==> src/rtl/mem_ctrl_pkg.sv <==
// mem_ctrl_pkg: funct3 encodings, controller states and access legality check for eab_mem_ctrl
package mem_ctrl_pkg;
    localparam logic [2:0] F3_B  = 3'b000;
    localparam logic [2:0] F3_H  = 3'b001;
    localparam logic [2:0] F3_W  = 3'b010;
    localparam logic [2:0] F3_BU = 3'b100;
    localparam logic [2:0] F3_HU = 3'b101;

    typedef enum logic [2:0] {IDLE, RD0, RD1, RD2, WR, RESP} state_e;

    // Illegal funct3 for the direction, or an address not aligned to the access size
    function automatic logic bad_access(input logic we, input logic [2:0] f3, input logic [1:0] off);
        logic illegal;
        illegal = we ? (f3 > F3_W) : (f3 == 3'b011 || f3 == 3'b110 || f3 == 3'b111);
        return illegal || (f3[1:0] == 2'b01 && off[0]) || (f3[1:0] == 2'b10 && off != 2'b00);
    endfunction
endpackage

==> src/rtl/byte_lane_unit.sv <==
// byte_lane_unit: load lane extract/extend and sub-word store merge for one 32-bit word
module byte_lane_unit
    import mem_ctrl_pkg::*;
(
    input  logic [2:0]  funct3,
    input  logic [1:0]  off,
    input  logic [31:0] word,
    input  logic [31:0] wdata,
    output logic [31:0] load_data,
    output logic [31:0] store_word
);
    logic [7:0]  lb;
    logic [15:0] lh;

    // Pick the addressed lane and extend it; sign fill is suppressed for the unsigned funct3 variants
    always_comb begin
        lb = word[{off, 3'b000} +: 8];
        lh = off[1] ? word[31:16] : word[15:0];
        load_data = funct3[1:0] == F3_B[1:0] ? {{24{lb[7] & ~funct3[2]}}, lb} :
                    funct3[1:0] == F3_H[1:0] ? {{16{lh[15] & ~funct3[2]}}, lh} : word;
    end

    // Overlay the right-aligned store data onto the addressed lanes of the old word
    always_comb begin
        store_word = word;
        if (funct3[1:0] == F3_B[1:0])
            store_word[{off, 3'b000} +: 8] = wdata[7:0];
        else if (funct3[1:0] == F3_H[1:0])
            store_word[{off[1], 4'b0000} +: 16] = wdata[15:0];
        else
            store_word = wdata;
    end
endmodule

==> src/rtl/eab_mem_ctrl.sv <==
// eab_mem_ctrl: load/store controller for the EAB word RAM with read-modify-write sub-word stores
module eab_mem_ctrl
    import mem_ctrl_pkg::*;
#(
    parameter int ADDR_WIDTH = 8,
    parameter int DATA_WIDTH = 32
) (
    input  logic                  clk,
    input  logic                  rst_n,
    input  logic                  req_valid,
    output logic                  req_ready,
    input  logic                  req_we,
    input  logic [2:0]            req_funct3,
    input  logic [31:0]           req_addr,
    input  logic [DATA_WIDTH-1:0] req_wdata,
    output logic                  resp_valid,
    input  logic                  resp_ready,
    output logic [DATA_WIDTH-1:0] resp_rdata,
    output logic                  resp_err,
    output logic [ADDR_WIDTH-1:0] ram_address,
    output logic [DATA_WIDTH-1:0] ram_data,
    output logic                  ram_we,
    input  logic [DATA_WIDTH-1:0] ram_q
);
    state_e                state_q, state_d;
    logic [ADDR_WIDTH-1:0] waddr_q, waddr_d;
    logic [1:0]            off_q, off_d;
    logic [2:0]            f3_q, f3_d;
    logic                  we_q, we_d, err_q, err_d;
    logic [DATA_WIDTH-1:0] data_q, data_d, rdata_q, rdata_d;
    logic [DATA_WIDTH-1:0] load_data, store_word;
    logic                  unused_addr;

    // Address bits above the RAM range wrap silently
    assign unused_addr = ^req_addr[31:ADDR_WIDTH+2];

    byte_lane_unit u_lanes (
        .funct3     (f3_q),
        .off        (off_q),
        .word       (ram_q),
        .wdata      (data_q),
        .load_data  (load_data),
        .store_word (store_word)
    );

    // State and captured request registers; reset aborts any operation before its write cycle
    always_ff @(posedge clk or negedge rst_n) begin
        if (!rst_n) begin
            state_q <= IDLE;
            waddr_q <= '0;
            off_q   <= '0;
            f3_q    <= '0;
            we_q    <= 1'b0;
            err_q   <= 1'b0;
            data_q  <= '0;
            rdata_q <= '0;
        end else begin
            state_q <= state_d;
            waddr_q <= waddr_d;
            off_q   <= off_d;
            f3_q    <= f3_d;
            we_q    <= we_d;
            err_q   <= err_d;
            data_q  <= data_d;
            rdata_q <= rdata_d;
        end
    end

    // Sequencing: capture on accept, wait out the two-cycle RAM read, merge or extract, write, respond
    always_comb begin
        state_d = state_q;
        waddr_d = waddr_q;
        off_d   = off_q;
        f3_d    = f3_q;
        we_d    = we_q;
        err_d   = err_q;
        data_d  = data_q;
        rdata_d = rdata_q;
        case (state_q)
            IDLE: if (req_valid) begin
                waddr_d = req_addr[ADDR_WIDTH+1:2];
                off_d   = req_addr[1:0];
                f3_d    = req_funct3;
                we_d    = req_we;
                err_d   = bad_access(req_we, req_funct3, req_addr[1:0]);
                data_d  = req_wdata;
                rdata_d = '0;
                state_d = err_d ? RESP : (req_we && req_funct3 == F3_W) ? WR : RD0;
            end
            RD0: state_d = RD1;
            RD1: state_d = RD2;
            RD2: begin
                data_d  = we_q ? store_word : data_q;
                rdata_d = we_q ? rdata_q : load_data;
                state_d = we_q ? WR : RESP;
            end
            WR:   state_d = RESP;
            RESP: state_d = resp_ready ? IDLE : RESP;
            default: state_d = IDLE;
        endcase
    end

    assign req_ready   = state_q == IDLE;
    assign resp_valid  = state_q == RESP;
    assign ram_we      = state_q == WR;
    assign ram_address = waddr_q;
    assign ram_data    = data_q;
    assign resp_rdata  = rdata_q;
    assign resp_err    = err_q;
endmodule

==> config.mk <==
export PLATFORM = asap7
export DESIGN_NAME = eab_mem_ctrl
export DESIGN_NICKNAME = d
export VERILOG_FILES = /design/src/rtl/mem_ctrl_pkg.sv /design/src/rtl/byte_lane_unit.sv /design/src/rtl/eab_mem_ctrl.sv
export SDC_FILE = /design/constraint.sdc
export NUM_CORES = 1
export LEC_CHECK = 0
export ABC_AREA = 1
export BUFFER_PORTS_ARGS = -buffer_cell BUFx2_ASAP7_75t_R
export CORE_MARGIN = 2
export CORE_UTILIZATION = 55
export CORNER = BC
export CTS_CLUSTER_DIAMETER = 20
export DETAILED_ROUTE_END_ITERATION = 10
export PLACE_DENSITY = 0.81
export SYNTH_ARGS = -nofsm -noshare
export SYNTH_HDL_FRONTEND = slang
export SYNTH_HIERARCHICAL = 1
export SYNTH_MINIMUM_KEEP_SIZE = 0
export SYNTH_SLANG_ARGS = --single-unit
==> constraint.sdc <==
# times in ps, capacitances in fF
create_clock -name clk -period 280 [get_ports clk]
set_clock_uncertainty 5 [all_clocks]
set_input_delay 42 -clock clk [delete_from_list [all_inputs] [get_ports clk]]
set_output_delay 42 -clock clk [all_outputs]
set_load 2 [all_outputs]
## Yosys cells after proc, flatten, opt, wreduce, memory -nomap -nowiden

Cells that the tools add are included.

- Bitwise operators: 3
- Multiplexer cells: 20
- Add/subtract/negate cells: 2
- Eq/ne operators: 16
- $lt $le $gt $ge: 1
- Reductions and logical operators: 14
- Shift-type cells: 5

Operator list:

| operator | number |
|---|---|
| $mux W32 | 8 |
| $pmux W32 S2 | 2 |
| $bwmux W32 | 2 |
| $shift A16 B7 Y32 const A | 1 |
| $shift A8 B7 Y32 const A | 1 |
| $shiftx A16 B7 Y32 | 1 |
| $shiftx A32 B6 Y8 | 1 |
| $shiftx A8 B7 Y32 | 1 |
| $pmux W3 S6 | 1 |
| $mux W16 | 1 |
| $neg A5 Y7 | 2 |
| $eq A3 B2 Y1 const B | 4 |
| $eq A3 B3 Y1 const B | 4 |
| $mux W3 | 4 |
| $ne A2 B2 Y1 const B | 3 |
| $eq A2 B1 Y1 const B | 2 |
| $logic_or A1 B1 Y1 | 4 |
| $reduce_and A4 Y1 | 1 |
| $reduce_bool A2 Y1 | 2 |
| $eq A3 B1 Y1 const B | 1 |
| $gt A3 B2 Y1 const B | 1 |
| $logic_and A1 B1 Y1 | 3 |
| $logic_not A3 Y1 | 1 |
| $ne A3 B1 Y1 const B | 1 |
| 7 further kinds | 9 |

- Register bits after elaboration: 82
- Output and inout port bits: 76
- Input bits: 104
- Logic and storage cells: 69

## Logic depth before layout (Yosys ltp)

Gate-level depths: netlist (run 1).

- Depth in word-level cells: 9
- Gate-level depth with buffers: 12
- Mapped depth without buffers: 11

## Modules after synthesis

The synthesis (run 1) kept the hierarchy.

By module, submodules not included:

| module | cells each | times used | sequential area each (µm²) | area each (µm²) |
|---|---|---|---|---|
| eab_mem_ctrl | 512 | 1 | 31.085 | 73.060 |
| byte_lane_unit | 451 | 1 | 0.000 | 44.207 |

## Worst setup path after synthesis (run 1)

No wires, ideal clock.

- Path type: flip-flop to flip-flop
- Start: register f3_q[1]
- End: register data_q[8] (netlist: ram_data[8])
- Stages on the path, launching flop included: 13
- Path slack: 71.3 ps
- Data required time: 260.0 ps
- Period minus slack after synthesis: 208.7 ps
- Data arrival time: 188.7 ps
- Buffers on the path: 3
- Library setup time: 15.0 ps
- Cells stage by stage: DFFASRHQNx1 INVx1 BUFx3 NOR2x2 BUFx6f BUFx3 OAI21x1 NOR2x1 AOI21x1 NAND2x1 NAND2x1 NAND2x2 NAND2x2

- Cells in the longest elaborated chain, start to end: 4
- Elaborated cells between the ends (all ways): 7
- Classes of those cells: eq/ne: 2; mux: 3; reduce/logical: 2

RTL lines:

| element | line | text |
|---|---|---|
| start: declaration | eab_mem_ctrl.sv:28 | `logic [2:0] f3_q, f3_d;` |
| start signal: assignment | eab_mem_ctrl.sv:52 | `f3_q <= '0;` |
| start signal: assignment | eab_mem_ctrl.sv:61 | `f3_q <= f3_d;` |
| $logic_not A2 Y1 | byte_lane_unit.sv:26 | `if (funct3[1:0] == F3_B[1:0])` |
| $mux W32 | byte_lane_unit.sv:26 |  |
| via store_word[8] | eab_mem_ctrl.sv:31 | `logic [DATA_WIDTH-1:0] load_data, store_word;` |
| $mux W32 | eab_mem_ctrl.sv:93 | `data_d = we_q ? store_word : data_q;` |
| $pmux W32 S2 | eab_mem_ctrl.sv:79 | `case (state_q)` |
| end signal: assignment | eab_mem_ctrl.sv:64 | `data_q <= data_d;` |
| end: declaration | eab_mem_ctrl.sv:30 | `logic [DATA_WIDTH-1:0] data_q, data_d, rdata_q, rdata_d;` |

The timed path passes the listed nets, and every way through them passes these cells. The select of a mux whose other input is x is not followed.
A chain may end at the register's enable or synchronous reset.

## Worst setup path after layout (run 1)

- Start: register off_q[1]
- End: register data_q[13] (netlist: ram_data[13])

- Cells in the longest elaborated chain, start to end: 7
- Elaborated cells between the ends (all ways): 12
- Classes of those cells: add/sub: 2; shift: 4; mux: 6

RTL lines:

| element | line | text |
|---|---|---|
| start: declaration | eab_mem_ctrl.sv:27 | `logic [1:0] off_q, off_d;` |
| start signal: assignment | eab_mem_ctrl.sv:51 | `off_q <= '0;` |
| start signal: assignment | eab_mem_ctrl.sv:60 | `off_q <= off_d;` |
| $neg A5 Y7 | byte_lane_unit.sv:29 | `store_word[{off[1], 4'b0000} +: 16] = wdata[15:0];` |
| $shiftx A16 B7 Y32 / $shift A16 B7 Y32 (equally long branches) | byte_lane_unit.sv:29 |  |
| $bwmux W32 | byte_lane_unit.sv:29 |  |
| $mux W32 | byte_lane_unit.sv:28 | `else if (funct3[1:0] == F3_H[1:0])` |
| $mux W32 * | byte_lane_unit.sv:26 |  |
| via store_word[13] | eab_mem_ctrl.sv:31 |  |
| $mux W32 * | eab_mem_ctrl.sv:93 |  |
| $pmux W32 S2 * | eab_mem_ctrl.sv:79 |  |

The timed path passes the listed nets; every way through them passes the cells marked *. The select of a mux whose other input is x is not followed.

==> results of run 1 <==
-- power groups by stage --
stage | registers (mW) | logic (mW) | clock network, mW
4_1_cts | 0.776 | 2.99 | 0.290
3_5_place_dp | 0.790 | 2.98 | 0
5_1_grt | 0.784 | 3.12 | 0.303
2_1_floorplan | 0.776 | 2.61 | 0
6_report | 0.774 | 3.00 | 0.288
3_3_place_gp | 0.786 | 2.95 | 0
-- area by class of cell --
| cell class | instances | area (um^2) | share of cell area (%) |
|---|---|---|---|
| clock buffers | 9 | 0.919 | 0.684 |
| clock inverters | 7 | 1.17 | 0.869 |
| inverters | 126 | 5.64 | 4.20 |
| multi-input cells | 686 | 73.9 | 55.0 |
| flip-flops and latches | 82 | 31.1 | 23.1 |
| well taps | 106 | 3.09 | 2.30 |
| tie cells | 82 | 3.59 | 2.67 |
| repair buffers | 190 | 14.9 | 11.1 |
-- how the worst max path moves through the flow --
stage / startpoint / to / cells past startpoint
2_1_floorplan: f3_q[1] / ram_data[8] / 12
3_3_place_gp: off_q[1] / ram_data[20] / 10
3_5_place_dp: off_q[1] / ram_data[20] / 10
4_1_cts: off_q[1] / ram_data[18] / 10
5_1_grt: off_q[1] / ram_data[14] / 10
6_report: off_q[1] / ram_data[13] / 10
-- state kept, by name, summed over array words and instances, names as in the netlist --
| name | count |
|---|---|
| resp_err | 1 |
| off_q | 2 |
| we_q | 1 |
| resp_rdata | 32 |
| ram_data | 32 |
| state_q | 3 |
| ram_address | 8 |
| f3_q | 3 |
-- synthesized netlist by cell type (2+ instances only) --
master / count / share of area (%)
NAND2x1: 215 / 16
INVx1: 120 / 4.5
OAI21x1: 100 / 9.9
DFFASRHQNx1: 82 / 27
AOI21x1: 68 / 6.8
NAND2x2: 65 / 8.1
AO21x1: 53 / 4.0
NOR2x1: 44 / 3.3
NAND3x1: 39 / 5.3
AND2x2: 38 / 2.8
BUFx2: 34 / 2.1
BUFx3: 22 / 1.6
OA21x2: 18 / 1.6
AND3x1: 17 / 1.3
AOI211x1: 11 / 1.6
BUFx6f: 8 / 0.99
AOI22x1: 6 / 0.75
INVx2: 5 / 0.25
BUFx12f: 4 / 0.90
NOR2x2: 4 / 0.50
NAND3x2: 2 / 0.50
OR2x2: 2 / 0.15
-- per-layer routing --
layer,routed length (um),track usage [%],part of all wire [%]
M2,1010,22.7,37
M3,1300,18.4,47
M4,295,2.52,11
M5,151,3.45,5.5
M6,0,0,0
M7,0,0,0
-- kinds of logic (layout without fill, tap and decap cells) --
logic type / count (synthesis) / after routing / share of synthesized area, %
buffers and inverters: 194 / 332 / 10.4
and+or+nand+nor: 429 / 429 / 38.3
DFF: 82 / 82 / 26.5
AOI/OAI and AO/OA: 257 / 257 / 24.7
other: 1 / 82 / 0.0373
-- through the flow --
stage	cells	util [%]	worst slack, ps	cell area [um^2]	power (mW)
global placement	1272	63.6	38.8	132	3.74
global route	1288	64.6	12.1	134	4.21
floorplan	1044	-	71.3	121	3.39
CTS	1288	64.6	34.2	134	4.05
finish	1288	64.6	12.3	134	4.06
detailed placement	1272	63.6	38.8	132	3.77
-- critical path, cell delays in order (launching register included) --
cell and delay (ps):
DFFASRHQNx1 45, INVx2 23, BUFx6f 27, NAND3x2 10, BUFx6f 21, OA21x2 31, AOI21x1 11, NAND2x1 9
NAND2x1 16, NAND2x2 9, NAND2x2 8
==> results.md, run 1 <==
Worst setup path:
- The slack of the worst reg-to-reg path is 12 ps.
- The kind of capture point of the worst setup path is a register.
- In this run the critical register-to-register path is captured at ram_data[13].
- In this run the worst path has a maximum fanout of 55.
- The number of cells traversed by the worst register-to-register path is 10.
- The startpoint of the worst register-to-register path is off_q[1].
- Data on the critical path is required at its endpoint by 312 ps.
- The type of the setup path with the least slack is reg2reg.
- The critical path launch point type is a register.
- STA puts the critical path data arrival time at around 300 ps.

Clock network:
- Gates resized during post-CTS repair numbered 0.
- The number of sinks handled by clock tree synthesis is around 80.
- No sink is reached through more buffers than the 2 on the longest clock path.
- For the worst-skew pair, the clock arrives at the later sink with an insertion delay of 50 ps.
- The H-tree generated during clock tree synthesis spans 3 levels.
- The clock root buffer is BUFx4.
- The number of buffers created by CTS is 9.
- In this run, post-CTS hold repair placed 0 buffers.
- TritonCTS built the clock tree.
- The count of buffers added by post-CTS timing repair for setup is 0.
- After clock tree synthesis, the clock-pin slew on the worst setup and hold paths is 22 ps.

STA:
- Setup repair after global routing left no endpoint under its margin.
- Setup total negative slack on the finished layout was measured at 0 ps.
- The hold violation total from the final report is 0.
- The fraction of the cycle the final worst path needs is 95.6%.
- The clock period minus final worst setup slack is 268 ps.
- Setup violations remaining at the end of the flow were counted as 0.
- The count of final max-slew check failures came to 0.
- The transition time at the pin with the least slew margin is around 140 ps.
- The normalized max-slew margin is 56.1%.
- The tightest hold path in the finished design has a slack of 1.16 ps.
- Derived from the worst setup path, the maximum achievable clock frequency is around 3700 MHz.

Route:
- The total wirelength of the detailed-routed design is roughly 2.8 mm.
- For this run, design rule violations remaining after detail routing come to 0.
- For this block, the via count after detailed routing is 8821.
- Dividing the detail-routed wire length by the instance count gives 2.15 um.
- The number of vias per cell is 6.85.
- The iteration count of the initial detailed-routing pass is 4.
- The detailed router finished its first iteration with 218 violations.
- In this run the remaining antenna-violating nets after routing total 0.

Finish:
- In the layout the commonest cells are NAND2x1, BUFx2, INVx1.
- The layout overhead on the synthesized area is 14.5%.
- The library cell used most frequently in the layout, excluding fill and tap cells, is NAND2x1.
- The number of nets in the finished design is 1281.
- The number of antenna diodes is 0.
- Cells with a size suffix above 1 make up between 20 and 30% of the layout.
- Fill cells in the final layout number 1168.

Global routing:
- The via count of the first global-routing pass is ~8000.
- After global routing the overflow that remains totals 0.
- The wire length of the first global-routing pass is roughly 4.3 mm.
- The pin count of the biggest net entering global routing is 56.
- The aggregate global-route resource usage is 9.61%.

Power and ir drop:
- The fraction of power consumed by combinational cells is roughly 74%.
- The net switching component of the power is 2.19 mW.
- The portion of total power attributed to sequential cells is 19.1%.
- The areal power density over the cells is 30200 nW/um^2.
- The worst-case IR drop observed on VDD is 10.7 mV.
- The internal power of the cells totals 1.87 mW.
- In this run, the clock network consumes 7.1% of the power.
- The leakage power summed over all cells is ~73 nW.
- In this run switching power makes up 53.9% of total power.

Place:
- The last weighted congestion value of the routability-driven placer is 0.595.
- The wire-length estimate of the detail-placed layout is 2.21 mm.
- The count of buffers from port buffering is 157.

Min path:
- The class of the tightest hold or removal check is in2async.

Die:
- The die is 18.6 um tall.
- In this run the count of I/O pins placed on the die edge is 180.
- The floorplan step set the die width to 18.6 um.
- The effective utilization at floorplan is 56.4%.
- The die covers between 300 and 400 um^2.
- After floorplanning, the core was divided into 53 placement rows.
- The core region is 208 um^2.

Synth:
- The sequential area share after synthesis is 26.5%.
- In this run the cell area of the synthesized design comes to 117 um^2.
- The predominant post-synthesis flop cell is DFFASRHQNx1.
- Synthesis produced a netlist whose cell count is 963.
- For this run, the number of Yosys warnings is 33.
- A synthesized cell averages around 0.12 um^2.
- The fraction of synthesis flops using an asynchronous set or reset pin is 100%.
- Counting distinct cell types in the post-synthesis netlist gives 28.
- The number of flip-flops and latches in the synthesized netlist is 82.

Status:
- The flow ran to the end, and the final reports show no timing, DRC or antenna violations.

Flow run:
- The total of max-cap violations is 0.
(Power assumes the default switching activity.)
==> run 2: changes to the inputs <==
- REMOVE_ABC_BUFFERS: unset -> 1
==> run 2 against run 1 <==
Clock power is 6% higher; final cell count rose by 0.23%; register-to-register slack better by 8 ps; first-iteration DRC count is 13% lower; sequential share of layout area is essentially flat; critical path depth rose by 1; largest cell class unchanged; largest power group unchanged.
==> results.md, run 2 (synthesis results as in run 1) <==
Finish:
- The filler-free cell count of the finished design came to 1291 (+0.23%).
- The design area was 134 um^2 (about the same).
- Leaving out fill and tap cells, the most frequent cell in the layout is NAND2x1.
- The number of nets in the finished design is 1284 (+0.23%).
- The number of antenna diodes is 0 (unchanged).
- The layout overhead on the synthesized area came to 14.5% (about the same).
- The core utilization of the finished layout was 64.6% (about the same).
- In the layout the commonest cells are NAND2x1, BUFx2, INVx1.
- The fraction of layout instances using a drive strength above 1 was 29.2% (+0.26 points).

STA:
- The clock period minus final worst setup slack is 260 ps (-7.73 ps).
- The normalized max-slew margin came to 58.4% (+2.3 points).
- The count of final max-slew check failures was 0 (unchanged).
- The fraction of the cycle the final worst path needs is 92.8% (-2.8 points).
- Setup repair after global routing left no endpoint under its margin.
- The hold violation total from the final report was 0 (unchanged).
- The timing-limited maximum frequency came to 3850 MHz (+3.0%).
- The final setup TNS is 0 ps (unchanged).
- The worst slack on hold paths is 4.40 ps (+3.24 ps).
- The minimum setup slack in the final design is 20.1 ps (+7.73 ps).
- The transition time at the pin with the least slew margin is 133 ps (-7.29 ps).
- The final-report setup violation count is 0 (unchanged).

Route:
- The residual antenna-violating net count after detailed routing is 0 (unchanged).
- The M3 wirelength from detailed routing is 1.25 mm (-3.8%).
- The number of vias per cell is 6.74 (-1.5%).
- The M2 routed wirelength after detailed routing came to 933 um (-7.8%).
- The number of DRC violations after detailed-routing iteration 0 came to 189 (-13%).
- The amount of wire on M4 after detailed routing is 280 um (-5.1%).
- The iteration count of the initial detailed-routing pass is 4 (unchanged).
- The post-detailed-route DRC marker count came to 0 (unchanged).
- The via count of the routed design came to 8706 (-1.3%).
- The routed wirelength normalized by instance count is 2.08 um (-3.2%).
- The total wirelength of the detailed-routed design is 2.68 mm (-3.0%).

Clock network:
- The level count of the clock H-tree is 3 (unchanged).
- The insertion delay to the later sink of the worst-skew pair is 50 ps (about the same).
- The number of buffers created by CTS came to 9 (unchanged).
- The count of buffers added by post-CTS timing repair for setup is 0 (unchanged).
- The number of buffers added to fix hold violations after cts came to 0 (unchanged).
- CTS placed an instance of BUFx4 at the clock tree root.
- The TritonCTS clock tree is built.
- The number of sinks handled by clock tree synthesis is 82 (unchanged).
- The clock-pin transition on the worst setup and hold timing paths came to 20 ps (-2 ps).
- The post-cts sizing count is 0 (unchanged).
- The clock tree buffer depth is 2 (unchanged).

Global routing:
- The total grt overflow is 0 (unchanged).
- The pin count of the biggest net entering global routing was 44 (-21%).
- The wire length of the first global-routing pass came to 4.26 mm (-0.54%).
- The aggregate global-route resource usage is 9.46% (-0.15 points).
- The via count of the first global-routing pass is 7979 (-0.49%).

Power and ir drop:
- The peak supply drop was 7.94 mV (-26%).
- The overall power was 4.06 mW (+0.13%).
- The areal power density over the cells is 30300 nW/um^2 (+0.11%).
- The leakage power summed over all cells is 74.0 nW (+0.97%).

Place:
- The number of cells after detailed placement is 1275 (+0.24%).
- The count of buffers from port buffering is 157 (unchanged).
- The worst slack at placement was 27.9 ps (-10.9 ps).
- The area of placed instances is 133 um^2 (+0.24%).
- The placed wire-length estimate is 2.10 mm (-5.2%).
- The last weighted congestion value of the routability-driven placer is 0.573 (-3.7%).

Die:
- The floorplan core area is 208 um^2 (unchanged).
- The number of core rows is 53 (unchanged).
- The effective utilization at floorplan was 56.4% (unchanged).
- The die span in x came to 18.6 um (unchanged).
- The I/O pin count is 180 (unchanged).
- The area of the die is 346 um^2 (unchanged).
- The die height is 18.6 um (unchanged).

Min path:
- The class of the tightest hold or removal check is in2async.

Worst setup path:
- The required time of the worst setup path came to 311 ps (about the same).
- The critical path launch point type is a register.
- The worst-path maximum fanout is 19 (-65%).
- The worst path buffer plus inverter count is 3 (unchanged).
- Traced cell by cell, the critical path runs through INVx1, INVx4, NOR2x2, INVx2, OAI21x1, NOR2x1, AOI21x1, NAND2x1, NAND2x1, NAND2x2, NAND2x2.
- The longest individual stage delay on the worst path came to 41 ps (-4 ps).
- The critical path's top delay family is simple AND/OR/NAND/NOR gates.
- By startpoint and endpoint, the worst setup path is classified as reg2reg.
- The critical path arrival is 291 ps (-9 ps).
- STA classifies the critical path endpoint as a register.
- The slowest stage of the critical path is the DFFASRHQNx1 cell.

Flow run:
- The total of max-cap violations is 0 (unchanged).

Status:
- The run finished with clean final reports.
run 2: cell count changes in the layout (fill, tap and decap cells not counted):
cell	before	now
INVx5	2	0
CKINVDCx6p67	2	0
NOR2x1	44	43
BUFx3	23	26
BUFx12	0	2
BUFx2	157	159
INVx3	0	1
NOR2x2	4	5
INVx4	4	3
run 2: final timing paths:
kind,startpoint,to,slack [ps],cells past startpoint
max,off_q[0],ram_data[15],20,11
min,rst_n,state_q[1],4,2
max reg2reg,off_q[0],ram_data[15],20,11
min reg2reg,resp_rdata[29],resp_rdata[29],33,1
max in group asynchronous,rst_n,ram_data[7],224,2
min in group clk,req_addr[8],ram_address[6],9,3
run 2: layout make-up:
type	instances	area, um^2
clock inverters	3	0.248
clock buffers	13	1.53
repair buffers	193	15.2
tie cells	82	3.59
inverters	126	5.64
multi-input cells	686	73.9
flip-flops and latches	82	31.1
well taps	106	3.09
fillers	1184	73.6
run 2: per-layer routing:
layer  share of wire, %  track usage [%]  vias up
M4                   10             2.83      131
M6                    0                0        0
M3                   47             18.1      515
M1                    -                -     3384
M7                    0                0        -
M5                  7.9             4.59        6
M2                   35             21.0     4670
run 2: report_power, final:
group          switching (mW)  total (mW)  internal [mW]
combinational            1.89        2.98           1.09
clock                   0.164       0.304          0.140
sequential              0.104       0.776          0.672
total                    2.16        4.06           1.91
==> run 3: changes to the inputs <==
- ABC_AREA: 1 -> unset
- PLACE_DENSITY: 0.81 -> 0.83
==> run 3 against run 2 <==
Sequential power increased by 2.6%; area after synthesis decreased by 21%; global-route usage increased by 0.30 points; maximum frequency decreased by 0.81%; final cell count decreased by 22%; utilization increased by 2.3 points; power decreased by 13%; critical endpoint is now ram_data[13]; largest cell class unchanged.
==> results.md, run 3 <==
Die:
- The die span in x is 16.9 um (-8.9%).
- The die height is 16.9 um (-8.9%).
- The area of the die is 287 um^2 (-17%).
- The floorplan core area is 163 um^2 (-22%).
- The I/O pin count is 180 (unchanged).
- The number of core rows is 47 (-11%).
- The effective utilization at floorplan is 56.5% (+0.094 points).

Worst setup path:
- In this design, the critical path's most frequently occurring cell is INVx1.
- The number of cells traversed by the worst register-to-register path came to 8 (-3).
- The slack of the worst reg-to-reg path is 18 ps (-2 ps).
- The worst-path maximum fanout was 10 (-9).
- The critical path arrival is 293 ps (+3 ps).
- The required time of the worst setup path is 311 ps (about the same).
- The longest individual stage delay on the worst path is 48 ps (+7 ps).
- The critical path is of the reg2reg type.
- Traced cell by cell, the critical path runs through INVx1, INVx1, OR3x2, NAND2x1, AO222x2, AND3x1, AO211x2, OA21x2.
- Among all stages on the critical path, the largest delay is contributed by DFFASRHQNx1.
- STA classifies the critical path startpoint as a register.
- In this run the critical register-to-register path is captured at ram_data[13].
- STA classifies the critical path endpoint as a register.
- The startpoint of the worst register-to-register path is f3_q[0].

Finish:
- The layout overhead on the synthesized area is 18.4%.
- The number of nets in the finished design is 1016 (-21%).
- The number of antenna diodes is 0 (unchanged).
- The fraction of layout instances using a drive strength above 1 is 45.0% (+16 points).
- Leaving out fill and tap cells, the most frequent cells in the layout are BUFx2, INVx1, DFFASRHQNx1, TIEHIx1, AO21x1.
- The library cell used most frequently in the layout, excluding fill and tap cells, is BUFx2.
- The number of inserted filler cells in the final layout is 887 (-25%).
- The total area of sequential cells is 31.1 um^2 (unchanged).
- The multi-input combinational cell area is 50.5 um^2 (-32%).
- The filler-free cell count of the finished design is 1011 (-22%).

Power and ir drop:
- The leakage power summed over all cells came to 54.0 nW (-27%).
- The areal power density over the cells is 32500 nW/um^2 (+7.6%).
- The peak supply drop is 7.95 mV (+0.18%).

Synth:
- The number of flip-flops and latches in the synthesized netlist is 82 (unchanged).
- The mean instance size in the synthesized netlist is 0.133 um^2 (+9.4%).
- The area of the mapped netlist is 92.2 um^2 (-21%).
- The most area-hungry cell type in the Yosys netlist is DFFASRHQNx1.
- The count of different cell masters after synthesis is 37 (+32%).
- The most frequent cell after synthesis is INVx1.
- The number of warnings printed during yosys synthesis is 33 (unchanged).
- Yosys attributes the largest share of cell area to DFFASRHQNx1, AO211x2, OA21x2, AO21x1, AND3x1.
- The commonest cells after synthesis are INVx1, DFFASRHQNx1, AO21x1, OA21x2, AND3x1.
- The sequential area share after synthesis is 33.7% (+7.2 points).
- The most used flip-flop cell after synthesis is DFFASRHQNx1.
- The synthesized instance count is 692 (-28%).
- The fraction of synthesis flops using an asynchronous set or reset pin came to 100% (unchanged).
- The area share of the largest cell type after synthesis is 33.7% (+7.2 points).

Place:
- The number of cells after detailed placement was 980 (-23%).
- The last weighted congestion value of the routability-driven placer is 0.606 (+5.8%).
- The count of buffers from port buffering came to 157 (unchanged).
- The placed wire-length estimate is 1.76 mm (-16%).

Clock network:
- The insertion delay to the later sink of the worst-skew pair is 50 ps (about the same).
- The clock tree buffer depth came to 2 (unchanged).
- The number of buffers created by CTS is 9 (unchanged).
- The clock root buffer is BUFx4.
- The level count of the clock H-tree is 3 (unchanged).
- TritonCTS built the clock tree.
- The count of buffers added by post-CTS timing repair for setup is 0 (unchanged).
- The clock-pin transition on the worst setup and hold timing paths is 22 ps (+2 ps).
- The number of sinks handled by clock tree synthesis is 82 (unchanged).

Route:
- The via count of the routed design is 7668 (-12%).
- The routed wirelength normalized by instance count was 2.34 um (+13%).
- The number of DRC violations after detailed-routing iteration 0 is 253 (+34%).
- The post-detailed-route DRC marker count is 0 (unchanged).
- The total wirelength of the detailed-routed design is 2.37 mm (-12%).
- The residual antenna-violating net count after detailed routing is 0 (unchanged).
- The number of vias per cell is 7.58 (+12%).
- The iteration count of the initial detailed-routing pass is 4 (unchanged).

STA:
- The clock period minus final worst setup slack is 262 ps (+2.11 ps).
- The transition time at the pin with the least slew margin came to 150 ps (+16.8 ps).
- The final setup TNS is 0 ps (unchanged).
- The normalized max-slew margin is 53.1% (-5.2 points).
- The final-report setup violation count is 0 (unchanged).
- The count of final max-slew check failures is 0 (unchanged).
- The hold violation total from the final report was 0 (unchanged).
- Setup repair after global routing left no endpoint under its margin.
- The fraction of the cycle the final worst path needs is 93.6% (+0.75 points).
- The timing-limited maximum frequency is 3820 MHz (-0.81%).

Flow run:
- The total of max-cap violations is 0 (unchanged).

Global routing:
- The via count of the first global-routing pass is 6681 (-16%).
- The aggregate global-route resource usage is 9.76% (+0.30 points).
- The pin count of the biggest net entering global routing is 83 (+89%).
- The total grt overflow is 0 (unchanged).
- The wire length of the first global-routing pass is 3.58 mm (-16%).

Min path:
- The tightest min-delay check is of the in2async type.

Status:
- The flow ran to the end, and the final reports show no timing, DRC or antenna violations.
## run 3: cell count changes in the layout (fill, tap and decap cells not counted), moves of 16 or more
cell | previous run | this run
NAND2x1 | 215 | 36
AO211x2 | 0 | 34
NAND2x2 | 65 | 12
OA21x2 | 18 | 59
AND3x1 | 17 | 56
OA211x2 | 0 | 16
INVx1 | 119 | 101
AO32x1 | 0 | 32
OAI21x1 | 100 | 10
NOR2x1 | 43 | 16
AO222x2 | 0 | 21
NAND3x1 | 39 | 0
AOI21x1 | 68 | 0
## run 3: layer usage
metal  part of all wire [%]  vias to the layer above  GRT usage, %  routed length (um)
M6                        0                        0             0                   0
M5                      5.0                        2          3.09                 119
M7                        0                        -             0                   0
M4                       14                      109          4.09                 336
M3                       46                      620          18.5                1100
M1                        -                     2820             -                   -
M2                       34                     4117          22.2                 814
## run 3: cell type report
class                      count  share of cell area, %
clock buffer                   9                  0.842
clock inverter                 7                  0.842
inverter                     104                   4.23
multi-input combinational    440                   46.3
sequential                    82                   28.5
tap                           94                   2.51
tie                           82                   3.29
timing repair buffer         193                   13.5
## run 3: through the flow
step                      hold slack [ps]  utilization, %  total power, mW  area (um^2)  setup WS, ps
after global routing                 2.81            66.9             3.67          109          13.6
after global placement               33.4            65.1             3.25          106          17.2
after floorplan                      20.1               -             2.77         89.8          -102
final                                1.83            66.9             3.55          109          18.0
after detailed placement             33.9            65.1             3.27          106          14.7
after CTS                            6.69            66.9             3.55          109          9.42
## run 3: cell families (layout without fill, tap and decap cells)
kind of cell    Yosys count  count (layout)  share of synthesized area, %
compound gates          263             263                          36.3
simple gates            175             175                          18.2
buf+inv                 169             313                          11.4
flops                    82              82                          33.7
xor+xnor                  2               2                         0.348
other cells               1              82                        0.0475
## run 3: power breakdown
group	switching [mW]	internal (mW)	total [mW]
logic	1.29	1.18	2.47
registers	0.0942	0.701	0.796
clock network	0.186	0.0976	0.283
total	1.57	1.98	3.55
## run 3: repair_timing
item	in CTS	in global routing
endpoints found under the hold margin	15	0
setup endpoints to repair	0	3
hold buffers	15	0
gates resized for setup	0	1
## run 3: worst max path at each step
stage,from,to,slack (ps),cells past startpoint
final,f3_q[0],ram_data[13],18,8
after global routing,f3_q[0],ram_data[12],14,8
after CTS,off_q[0],resp_rdata[18],9,7
after detailed placement,off_q[0],resp_rdata[18],15,7
after global placement,off_q[0],resp_rdata[18],17,7
after floorplan,off_q[1],ram_data[10],-102,8
## run 3: worst max-delay path, delay by kind of cell (launching register included)
kind | cells | cell delay (ps)
simple gates | 3 | 77
compound gates | 3 | 59
buf+inv | 2 | 56
flops | 1 | 48
